File: src/rtl/cues_split_sync.sv
// rtl/cues_split_sync.sv - clocked token splitter: one SEND/ACK input channel steered to branch A or B
//
// Ports:
//   CLK       system clock, all state updates on the rising edge
//   RESETN    asynchronous active-low reset
//   SENDIN    upstream request (asynchronous, synchronized internally)
//   ACKOUT    acknowledge to upstream
//   SELB      steering select when ALTERNATE=0 (1 = branch B), synchronous to CLK
//   SENDOUTA  request to branch A
//   SENDOUTB  request to branch B
//   ACKINA    acknowledge from branch A (asynchronous, synchronized internally)
//   ACKINB    acknowledge from branch B (asynchronous, synchronized internally)
//   CPA/CPB   one-cycle pulse per token delivered to A / B
//   AEBOUT    high while delivered-token counts of A and B are equal
module cues_split_sync #(
    parameter int SYNC_STAGES = 2,
    parameter int CNT_W       = 8,
    parameter int ALTERNATE   = 1
) (
    input  logic CLK,
    input  logic RESETN,
    input  logic SENDIN,
    output logic ACKOUT,
    input  logic SELB,
    output logic SENDOUTA,
    output logic SENDOUTB,
    input  logic ACKINA,
    input  logic ACKINB,
    output logic CPA,
    output logic CPB,
    output logic AEBOUT
);

    localparam logic [1:0] ST_IDLE = 2'd0;
    localparam logic [1:0] ST_FWD  = 2'd1;
    localparam logic [1:0] ST_RTZ  = 2'd2;
    localparam logic [1:0] ST_REL  = 2'd3;

    localparam logic [CNT_W-1:0] CNT_ONE = {{(CNT_W-1){1'b0}}, 1'b1};

    logic [SYNC_STAGES-1:0] sync_send;
    logic [SYNC_STAGES-1:0] sync_acka;
    logic [SYNC_STAGES-1:0] sync_ackb;

    logic sendin_s;
    logic ackina_s;
    logic ackinb_s;

    logic [1:0]       state;
    logic             tgt;      // latched target: 0 = A, 1 = B
    logic             toggle;   // round-robin pointer, A goes first
    logic [CNT_W-1:0] cnt_a;
    logic [CNT_W-1:0] cnt_b;

    logic next_tgt;
    logic ack_t_s;

    always_ff @(posedge CLK or negedge RESETN) begin
        if (!RESETN) begin
            sync_send <= '0;
            sync_acka <= '0;
            sync_ackb <= '0;
        end else begin
            sync_send <= {sync_send[SYNC_STAGES-2:0], SENDIN};
            sync_acka <= {sync_acka[SYNC_STAGES-2:0], ACKINA};
            sync_ackb <= {sync_ackb[SYNC_STAGES-2:0], ACKINB};
        end
    end

    assign sendin_s = sync_send[SYNC_STAGES-1];
    assign ackina_s = sync_acka[SYNC_STAGES-1];
    assign ackinb_s = sync_ackb[SYNC_STAGES-1];

    assign next_tgt = (ALTERNATE != 0) ? toggle : SELB;
    // Only the target branch acknowledge matters once a token is in flight.
    assign ack_t_s  = tgt ? ackinb_s : ackina_s;

    always_ff @(posedge CLK or negedge RESETN) begin
        if (!RESETN) begin
            state    <= ST_IDLE;
            tgt      <= 1'b0;
            toggle   <= 1'b0;
            cnt_a    <= '0;
            cnt_b    <= '0;
            ACKOUT   <= 1'b0;
            SENDOUTA <= 1'b0;
            SENDOUTB <= 1'b0;
            CPA      <= 1'b0;
            CPB      <= 1'b0;
            AEBOUT   <= 1'b1;
        end else begin
            CPA    <= 1'b0;
            CPB    <= 1'b0;
            // Lags any counter change by one cycle.
            AEBOUT <= (cnt_a == cnt_b);
            case (state)
                ST_IDLE: begin
                    // A still-high acknowledge on either branch blocks acceptance.
                    if (sendin_s && !ackina_s && !ackinb_s) begin
                        tgt      <= next_tgt;
                        SENDOUTA <= ~next_tgt;
                        SENDOUTB <= next_tgt;
                        toggle   <= ~toggle;
                        state    <= ST_FWD;
                    end
                end
                ST_FWD: begin
                    if (ack_t_s) begin
                        SENDOUTA <= 1'b0;
                        SENDOUTB <= 1'b0;
                        ACKOUT   <= 1'b1;
                        if (tgt) begin
                            CPB   <= 1'b1;
                            cnt_b <= cnt_b + CNT_ONE;
                        end else begin
                            CPA   <= 1'b1;
                            cnt_a <= cnt_a + CNT_ONE;
                        end
                        state <= ST_RTZ;
                    end
                end
                ST_RTZ: begin
                    if (!sendin_s) begin
                        ACKOUT <= 1'b0;
                        state  <= ST_REL;
                    end
                end
                ST_REL: begin
                    if (!ack_t_s) begin
                        state <= ST_IDLE;
                    end
                end
                default: state <= ST_IDLE;
            endcase
        end
    end

endmodule

File: config.mk
export PLATFORM = asap7
export DESIGN_NAME = cues_split_sync
export DESIGN_NICKNAME = d
export VERILOG_FILES = /design/src/rtl/cues_split_sync.sv
export SDC_FILE = /design/constraint.sdc
export NUM_CORES = 1
export LEC_CHECK = 0
export ABC_AREA = 1
export BUFFER_PORTS_ARGS = -buffer_cell BUFx2_ASAP7_75t_R
export CAP_MARGIN = 20
export CORE_MARGIN = 1
export CORE_UTILIZATION = 42
export CORNER = WC
export CTS_CLUSTER_DIAMETER = 20
export DETAILED_ROUTE_END_ITERATION = 10
export HOLD_SLACK_MARGIN = 12.0
export PLACE_DENSITY = 0.75
export SYNTH_ARGS = -nofsm -noshare
export SYNTH_HDL_FRONTEND = slang
export SYNTH_SLANG_ARGS = --single-unit
File: constraint.sdc
# times in ps, capacitances in fF
create_clock -name CLK -period 370 [get_ports CLK]
set_clock_uncertainty 20 [all_clocks]
set_input_delay 37 -clock CLK [delete_from_list [all_inputs] [get_ports CLK]]
set_output_delay 37 -clock CLK [all_outputs]
set_load 1 [all_outputs]
==> results of run 1 <==
where the power goes:
part	total [mW]	internal (mW)	switching, mW
registers	0.109	0.0919	0.0173
clock network	0.0462	0.0216	0.0246
logic	0.140	0.0766	0.0635
cells by family after synthesis:
group | after synthesis | synth area share, %
compound gates | 16 | 7.13
buf+inv | 30 | 5.89
other cells | 1 | 0.186
xor+xnor | 19 | 13.0
simple gates | 50 | 22.2
flops | 32 | 51.6
area by class of cell:
cell class / count / area [um2] / share of cell area (%)
tap: 54 / 1.57 / 5.18
tie: 32 / 1.40 / 4.60
sequential: 32 / 12.1 / 39.9
timing repair buffer: 41 / 3.18 / 10.5
clock buffer: 7 / 0.642 / 2.11
inverter: 30 / 1.40 / 4.60
multi-input combinational: 85 / 10.1 / 33.1
stage by stage:
stage | worst slack [ps] | util (%) | TNS (ps) | instance area [um2]
floorplan | 9.72 | - | 0 | 24.9
finish | 8.10 | 56.0 | 0 | 30.4
global route | -7.18 | 56.0 | -15.2 | 30.4
CTS | 2.23 | 54.2 | 0 | 29.5
global placement | 5.04 | 50.8 | 0 | 27.6
detailed placement | 2.70 | 50.8 | 0 | 27.6
layout by cell type, fill, tap and decap left out, types with 2 or more instances in the layout:
cell type and count:
NAND2x2 5, AND3x1 3, NOR2x2 4, BUFx2 42
AOI21x1 7, TIEHIx1 32, AO21x1 6, NOR2x1 15
DFFASRHQNx1 32, BUFx3 3, OR3x1 2, XOR2x2 17
BUFx6f 2, INVx1 27, AND2x2 8, NAND2x1 7
OAI21x1 2, OR4x1 2
worst reg2reg max path, stage delays in order, from the launching register on:
cell and delay, ps:
DFFASRHQNx1 123, INVx2 37, NAND2x2 28, NOR2x1 21
AOI21x1 29, NAND2x1 24, XOR2x2 51
state kept, by name (all words and copies together) (netlist names):
name and cells:
ACKOUT 1, AEBOUT 1, CPA 1, CPB 1
SENDOUTA 1, SENDOUTB 1, cnt_a 8, cnt_b 8
next_tgt 1, state 2, sync_acka 2, sync_ackb 2
sync_send 2, tgt 1
repair_timing:
item | 4_1_cts | 5_1_grt
setup buffers | 1 | 7
resized for setup | 1 | 3
hold endpoints to repair | 35 | 3
pin swaps | 0 | 7
setup endpoints to repair | 6 | 6
hold buffers | 15 | 3
path summary, 6_finish.rpt:
kind / start / endpoint / slack, ps / cells after the start
hold reg to reg: sync_acka[0] / sync_acka[1] / 46 / 1
min in group CLK: ACKINB / sync_ackb[0] / 43 / 5
hold / removal: RESETN / AEBOUT / 36 / 6
setup reg to reg: state[1] / state[0] / 8 / 6
max in group asynchronous: RESETN / cnt_b[5] / 183 / 6
setup / recovery: state[1] / state[0] / 8 / 6
per-layer routing:
layer,up-vias,wire (um),GRT usage (%)
M2,760,123,9.80
M6,0,0,0
M3,42,164,9.91
M7,-,0,0
M5,0,8,2.30
M4,9,21,1.65
M1,562,-,-
==> metrics.cfg, run 1 <==
[floorplanning]
start_util_pct=43.3
ioPinCount=12
die_area_um2=89.9
rows=27
die_y_um=9.48
die_w_um=9.48
coreArea_um2=54.3

[placed_design]
hpwl_um=230
port_buffers=10
dpl.cell_count=248
place_congestion=0.526

[synthesis]
post-synth-top-count-cell=DFFASRHQNx1
syn_inst=148
synth-async-reset-ratio_pct=100
yosys_warnings=1
synthTopCellsByArea=DFFASRHQNx1 52%, XOR2x2 12%, NOR2x1 6.0%
avgSynthCellArea_um2=0.159
synth_area_um2=23.5
ys_ff_latch=32
synthFlopType=DFFASRHQNx1
seq_area_frac_synth_pct=51.6
synthDistinctLibCells=24
synth_area_leader_cell=DFFASRHQNx1
synth_common_cells=32 x DFFASRHQNx1, 28 x INVx1, 17 x XOR2x2, 16 x NOR2x1
netlist.area_leader.share_pct=51.6

[final_layout]
instances_no_fill=281
fill_cells=284
area_growth_pct=29.3
nets=233
drive_gt1_share_pct=39.2
diodes=0

[setup_path]
critPathCaptureType=flip-flop
arrival_ps=387
cp-start-kind=flip-flop
critPathSlowestCell=DFFASRHQNx1
cp_top_family=flip-flops
cp_max_fo=4
cp.required_ps=395
crit_chain=INVx2 -> NAND2x2 -> NOR2x1 -> AOI21x1 -> NAND2x1 -> XOR2x2
cp_num_buf_inv=1
critPathKind=flip-flop to flip-flop
cp_slowest_stage_delay_ps=123

[detailed_routing]
avgRoutedWirePerCell_um=1.14
firstDrtPassIters=2
drc_errors=0
drt_iter0_markers=6
wirelength_um=319
ant_nets=0
dr_total_vias=1373
avgViaCountPerCell=4.89

[cts]
cts_buffers=5
cts_tree=done
ctsHtreeMaxLevel=2
cts_sinks=32
cts.reportedPaths.clkPinSlew_ps=46
cts_buffer_depth=2
root_buffer=BUFx2
clock_latency_ps=74

[global_routing]
grt_first_pass_wirelength_um=543
grt_pass1_vias=1344
grt_overflow=0
grt_start_max_net_pins=32
grt_use_total_pct=4.83

[pwr]
peakVddDrop_mv=2.18
finalPower_mw=0.296
powerDensity_nw_per_um2=9730
p_leak_nw=288

[sta]
holdWs_ps=36.3
slew_headroom_pct=37.6
fin_crit_sh_pct=97.8
fmax_mhz=2760
layout_min_cycle_time_ps=362
drv_slew=0
tightest_slew_ps=200
finalSetupViolations=0
hold_viol=0
rsz0062_at_grt=yes

[job]
cap_violations=0

[min_path]
hold_class=input pin to asynchronous set/reset pin

[status]
status=complete, no violations

Note: power is estimated with default switching activity, not from simulation.
==> inputs of run 2 (changes only) <==
==> constraint.sdc (replaced) <==
# times in ps, capacitances in fF
create_clock -name CLK -period 370 [get_ports CLK]
set_clock_uncertainty 20 [all_clocks]
set_input_delay 18.5 -clock CLK [delete_from_list [all_inputs] [get_ports CLK]]
set_output_delay 18.5 -clock CLK [all_outputs]
set_load 1 [all_outputs]
==> run 2 against run 1 <==
Non-clock buffer count increased by 1. Sequential power about the same. Critical path depth unchanged. Total power decreased by 1.7%. Sequential share of layout area decreased by 0.17 points. Clock-buffer cell count decreased by 2. Hold slack improved by 2.6 ps. Critical path type unchanged. Critical endpoint is now cnt_a[6]. First-iteration DRC count increased to 9.3 times the previous value. The flow now finishes with violations (negative setup slack). Via count decreased by 0.29%. Register-to-register slack got worse by 11 ps. Routed wire length increased by 1.6%. Largest power group unchanged. Combinational power decreased by 4%.
==> metrics.cfg, run 2 (synthesis gave the netlist of run 1 again) <==
[detailed_routing]
avgViaCountPerCell=4.84  ; -1.0%
ant_nets=0  ; unchanged
drt_iter0_markers=56  ; +50
wirelength_um=324  ; +1.6%
firstDrtPassIters=3  ; +1
drc_errors=0  ; unchanged
avgRoutedWirePerCell_um=1.14  ; +0.85%
dr_total_vias=1369  ; -0.29%

[cts]
cts_tree=done
cts_buffers=5  ; unchanged
cts_sinks=32  ; unchanged
root_buffer=BUFx2
cts_buffer_depth=2  ; unchanged
cts.reportedPaths.clkPinSlew_ps=56  ; +10 ps
ctsHtreeMaxLevel=2  ; unchanged
clock_latency_ps=78  ; +4 ps

[global_routing]
use_m3_pct=10.2  ; +0.29 points
grt_first_pass_wirelength_um=558  ; +2.8%
grt_use_total_pct=4.99  ; +0.16 points
grt_overflow=0  ; unchanged
top_usage_layer=M2
grt_util_m2_pct=10.4  ; +0.60 points
grt_start_max_net_pins=17  ; -47%
grtUsagem4_pct=2.07  ; +0.41 points
grt_pass1_vias=1305  ; -2.9%

[pwr]
finalPower_mw=0.291  ; -1.7%
p_leak_nw=289  ; +0.39%
powerDensity_nw_per_um2=9520  ; -2.1%
peakVddDrop_mv=2.34  ; +7.4%

[floorplanning]
die_w_um=9.48  ; unchanged
die_y_um=9.48  ; unchanged
die_area_um2=89.9  ; unchanged
rows=27  ; unchanged
start_util_pct=43.3  ; unchanged
ioPinCount=12  ; unchanged
coreArea_um2=54.3  ; unchanged

[sta]
rsz0062_at_grt=yes
slew_headroom_pct=65.4  ; +28 points
hold_viol=0  ; unchanged
fmax_mhz=2680  ; -2.9%
fin_crit_sh_pct=101  ; +2.9 points
layout_min_cycle_time_ps=373  ; +10.8 ps
drv_slew=0  ; unchanged
finalSetupViolations=2  ; +2
tightest_slew_ps=111  ; -89.2 ps
setup_ws_ps=-2.67  ; -10.8 ps

[setup_path]
arrival_ps=402  ; +15 ps
crit_path_frequent_cell=NAND2x2
cp_slowest_stage_delay_ps=131  ; +8 ps
critPathKind=flip-flop to flip-flop
cp-start-kind=flip-flop
critPathCaptureType=flip-flop
critPathSlowestCell=DFFASRHQNx1
crit_chain=INVx4 -> NAND2x2 -> NOR2x2 -> AND2x4 -> NAND2x2 -> OA21x2
cp.required_ps=399  ; +4 ps
cp_max_fo=5  ; +1

[final_layout]
nets=234  ; +0.43%
finalInstanceArea_um2=30.5  ; +0.43%
diodes=0  ; unchanged
area_growth_pct=29.8
instances_no_fill=283  ; +0.71%
drive_gt1_share_pct=40.2  ; +0.97 points
final_core_util_pct=56.2  ; +0.24 points
layout_common_cells=42 x BUFx2, 32 x DFFASRHQNx1, 32 x TIEHIx1
mostFrequentLayoutCell=BUFx2
top_regs=cnt_a x8, cnt_b x8

[placed_design]
place_congestion=0.523  ; -0.57%
dpl_cell_area_um2=27.6  ; about the same
dpl.cell_count=248  ; unchanged
preCtsSetupSlack_ps=0.610  ; -2.09 ps
port_buffers=10  ; unchanged
hpwl_um=234  ; +1.8%

[min_path]
hold_class=input pin to asynchronous set/reset pin

[status]
status=complete, but fails checks
violations=negative setup slack

[job]
cap_violations=0  ; unchanged

-- run 2: cell count changes in the layout (fill, tap and decap cells not counted), sizes merged --
cell | previous run | this run
BUF | 48 | 47
INV | 30 | 33
-- run 2: critical path, delay by kind of cell, from the launching register on --
family	cells	cell delay (ps)
buffers and inverters	1	25
AO/OA/AOI/OAI	1	34
flip-flops	1	131
AND/OR/NAND/NOR	4	132
-- run 2: repair_timing --
| action | in CTS | in global routing |
|---|---|---|
| setup buffers | 4 | 1 |
| pin swaps | 2 | 2 |
| hold endpoints to repair | 35 | 1 |
| endpoints found under the setup margin | 7 | 9 |
| resized for setup | 4 | 3 |
| hold buffers | 21 | 1 |
-- run 2: path summary, 6_finish.rpt --
path / from / to / slack, ps / cells past startpoint
max in group asynchronous: RESETN / ACKOUT / 200 / 7
worst min register to register: sync_ackb[0] / sync_ackb[1] / 47 / 1
worst max register to register: state[0] / cnt_a[6] / -3 / 6
min in group CLK: ACKINB / sync_ackb[0] / 42 / 6
worst min-delay path: RESETN / state[1] / 39 / 6
worst max-delay path: state[0] / cnt_a[6] / -3 / 6
-- run 2: per-stage QoR --
stage | hold slack [ps] | TNS (ps)
5_1_grt | 34.5 | -56.2
6_report | 39.0 | -4.64
3_5_place_dp | 5.38 | 0
4_1_cts | 12.1 | -3.24
3_3_place_gp | 5.30 | 0
2_1_floorplan | -44.3 | 0
-- run 2: layout make-up --
class	instances	area (um2)
clock buffers	5	0.365
clock inverters	3	0.277
fillers	273	23.8
inverters	30	1.40
multi-input cells	85	10.2
flip-flops and latches	32	12.1
well taps	54	1.57
tie cells	32	1.40
repair buffers	42	3.19
-- run 2: layer usage --
metal	wire length [um]	vias to the layer above
M1	-	566
M2	123	753
M3	169	43
M4	24	7
M5	7	0
M6	0	0
M7	0	-
-- run 2: power by group --
part | switching [mW] | total [mW] | internal [mW]
Clock | 0.0305 | 0.0450 | 0.0146
Combinational | 0.0610 | 0.134 | 0.0727
Sequential | 0.0200 | 0.112 | 0.0917
==> inputs of run 3 (changes only) <==
--- a/config.mk
+++ b/config.mk
@@ -5,7 +5,6 @@
 export SDC_FILE = /design/constraint.sdc
 export NUM_CORES = 1
 export LEC_CHECK = 0
-export ABC_AREA = 1
 export BUFFER_PORTS_ARGS = -buffer_cell BUFx2_ASAP7_75t_R
 export CAP_MARGIN = 20
 export CORE_MARGIN = 1
@@ -15,6 +14,7 @@
 export DETAILED_ROUTE_END_ITERATION = 10
 export HOLD_SLACK_MARGIN = 12.0
 export PLACE_DENSITY = 0.75
+export REMOVE_ABC_BUFFERS = 1
 export SYNTH_ARGS = -nofsm -noshare
 export SYNTH_HDL_FRONTEND = slang
 export SYNTH_SLANG_ARGS = --single-unit
==> run 3 against run 2 <==
The run still ends with negative setup slack unresolved. First-iteration DRC count fell by 80%. Synthesized cell count shrank 20%. Total power fell by 2.9%. Synthesized area decreased by 10%. Critical endpoint is now cnt_b[7]. Largest power group unchanged.
==> metrics.cfg, run 3 <==
[final_layout]
drive_gt1_share_pct=46.1  ; +5.9 points
layout_common_cells=53 x BUFx2, 32 x DFFASRHQNx1, 32 x TIEHIx1
nets=209  ; -11%
final_core_util_pct=59.4  ; +3.2 points
top_regs=cnt_a x8, cnt_b x8
mostFrequentLayoutCell=BUFx2
diodes=0  ; unchanged
area_growth_pct=33.5
finalInstanceArea_um2=28.2  ; -7.8%

[setup_path]
cp_max_fo=4  ; -1
critPathKind=flip-flop to flip-flop
r2r_start=tgt
r2r_slack_ps=-34  ; -31 ps
cp_slowest_stage_delay_ps=106  ; -25 ps
crit_chain=OR2x2 -> OR5x1 -> OR5x1 -> XOR2x2
cp-start-kind=flip-flop
crit_path_frequent_cell=OR5x1
r2r-end=cnt_b[7]
reg2regPathDepth=4  ; -2
critPathSlowestCell=DFFASRHQNx1
critPathCaptureType=flip-flop
cp.required_ps=398  ; about the same
arrival_ps=432  ; +31 ps

[synthesis]
post-synth-top-count-cell=DFFASRHQNx1
ys_ff_latch=32  ; unchanged
synth_common_cells=32 x DFFASRHQNx1, 14 x INVx1, 12 x XNOR2x2, 10 x XOR2x2
synthFlopType=DFFASRHQNx1
yosys_warnings=1  ; unchanged
synthDistinctLibCells=22  ; -8.3%
avgSynthCellArea_um2=0.179  ; +12%
synth_area_um2=21.1  ; -10%
synth_area_leader_cell=DFFASRHQNx1
synth-async-reset-ratio_pct=100  ; unchanged
synthTopCellsByArea=DFFASRHQNx1 58%, XNOR2x2 9.1%, XOR2x2 7.6%
netlist.area_leader.share_pct=57.5  ; +6.0 points
syn_inst=118  ; -20%
seq_area_frac_synth_pct=57.5  ; +6.0 points

[status]
violations=negative setup slack
status=complete, but fails checks

[sta]
drv_slew=0  ; unchanged
tightest_slew_ps=162  ; +51.0 ps
finalSetupViolations=9  ; +7
slew_headroom_pct=49.5  ; -16 points
fin_crit_sh_pct=109  ; +8.5 points
hold_viol=0  ; unchanged
holdWs_ps=22.1  ; -16.9 ps
rsz0062_at_grt=yes
fmax_mhz=2470  ; -7.8%
setup_ws_ps=-34.1  ; -31.4 ps
layout_min_cycle_time_ps=404  ; +31.4 ps

[cts]
cts_buffers=5  ; unchanged
cts_tree=done
clock_latency_ps=76  ; -3 ps
cts.reportedPaths.clkPinSlew_ps=44  ; -11 ps
ctsHtreeMaxLevel=2  ; unchanged
cts_buffer_depth=2  ; unchanged
cts_sinks=32  ; unchanged
root_buffer=BUFx2

[placed_design]
hpwl_um=246  ; +5.0%
port_buffers=10  ; unchanged
dpl_cell_area_um2=25.6  ; -7.2%
preCtsSetupSlack_ps=-38.2  ; -38.8 ps
place_congestion=0.523  ; about the same

[min_path]
hold_class=input pin to flip-flop
worstHoldPathCells=5
holdCritStartpoint=SENDIN
hold_end=sync_send[0]

[detailed_routing]
drc_errors=0  ; unchanged
avgRoutedWirePerCell_um=1.30  ; +13%
firstDrtPassIters=3  ; unchanged
avgViaCountPerCell=5.35  ; +11%
wirelength_um=330  ; +1.9%
ant_nets=0  ; unchanged
drt_iter0_markers=11  ; -80%
dr_total_vias=1359  ; -0.73%

[floorplanning]
ioPinCount=12  ; unchanged
start_util_pct=44.5  ; +1.2 points
rows=25  ; -7.4%
coreArea_um2=47.4  ; -13%
die_area_um2=82.5  ; -8.2%
die_w_um=9.08  ; -4.2%
die_y_um=9.08  ; -4.2%

[global_routing]
grt_start_max_net_pins=25  ; +8
grt_overflow=0  ; unchanged
grt_pass1_vias=1263  ; -3.2%
grt_use_total_pct=5.39  ; +0.40 points
grt_first_pass_wirelength_um=539  ; -3.4%

[pwr]
finalPower_mw=0.282  ; -2.9%
p_leak_nw=264  ; -8.6%
powerDensity_nw_per_um2=10000  ; +5.3%
peakVddDrop_mv=2.36  ; +0.84%

[job]
cap_violations=0  ; unchanged

run 3: cell type report:
cell class / count / area, um2
tap: 50 / 1.46
timing repair buffer: 51 / 3.76
fill: 222 / 19.2
sequential: 32 / 12.1
tie: 32 / 1.40
clock buffer: 7 / 0.714
clock inverter: 1 / 0.0729
multi-input combinational: 66 / 7.95
inverter: 15 / 0.671
run 3: what timing repair did:
action,CTS,global route
resized for setup,0,3
setup buffers,2,6
setup endpoints to repair,9,12
pin swaps,13,8
hold buffers,17,0
hold endpoints to repair,27,0
run 3: metrics by stage:
stage | TNS (ps) | instances
final | -170 | 254
after global routing | -221 | 254
after CTS | -189 | 250
after detailed placement | -125 | 223
after global placement | -101 | 223
after floorplan | -329 | 145
run 3: worst max-delay path, delay by kind of cell (launching register included):
| kind | cells | cell delay (ps) |
|---|---|---|
| XOR/XNOR | 1 | 51 |
| AND/OR/NAND/NOR | 3 | 200 |
| flip-flops | 1 | 106 |
run 3: cells by family (layout without fill, tap and decap cells):
kind of cell              count (synthesis)  count (layout)  share of synthesized area, %
buffers and inverters                    19              74                          4.63
xor gates and xnor gates                 22              22                          16.7
other                                     1              32                         0.207
DFF                                      32              32                          57.5
and+or+nand+nor                          32              32                          14.6
AOI/OAI and AO/OA                        12              12                          6.29
run 3: layer usage:
layer / up-vias / share of wire (%) / GRT usage, % / wire length (um)
M4: 9 / 8.5 / 2.17 / 28
M5: 0 / 2.1 / 1.68 / 7
M6: 0 / 0 / 0 / 0
M1: 523 / - / - / -
M3: 74 / 55 / 12.0 / 182
M2: 753 / 34 / 10.2 / 112
M7: - / 0 / 0 / 0
run 3: worst max-delay path by stage:
stage,startpoint,endpoint,slack [ps]
floorplan,cnt_b[1],cnt_b[7],-63
global placement,tgt,cnt_b[7],-36
detailed placement,tgt,cnt_b[7],-38
CTS,tgt,cnt_b[7],-36
global route,tgt,cnt_b[7],-40
finish,tgt,cnt_b[7],-34
run 3: where the power goes:
part           switching, mW  internal (mW)  total [mW]
Sequential            0.0133         0.0929       0.106
Combinational         0.0519         0.0719       0.124
Clock                 0.0262         0.0258      0.0521
Total                 0.0914          0.191       0.282
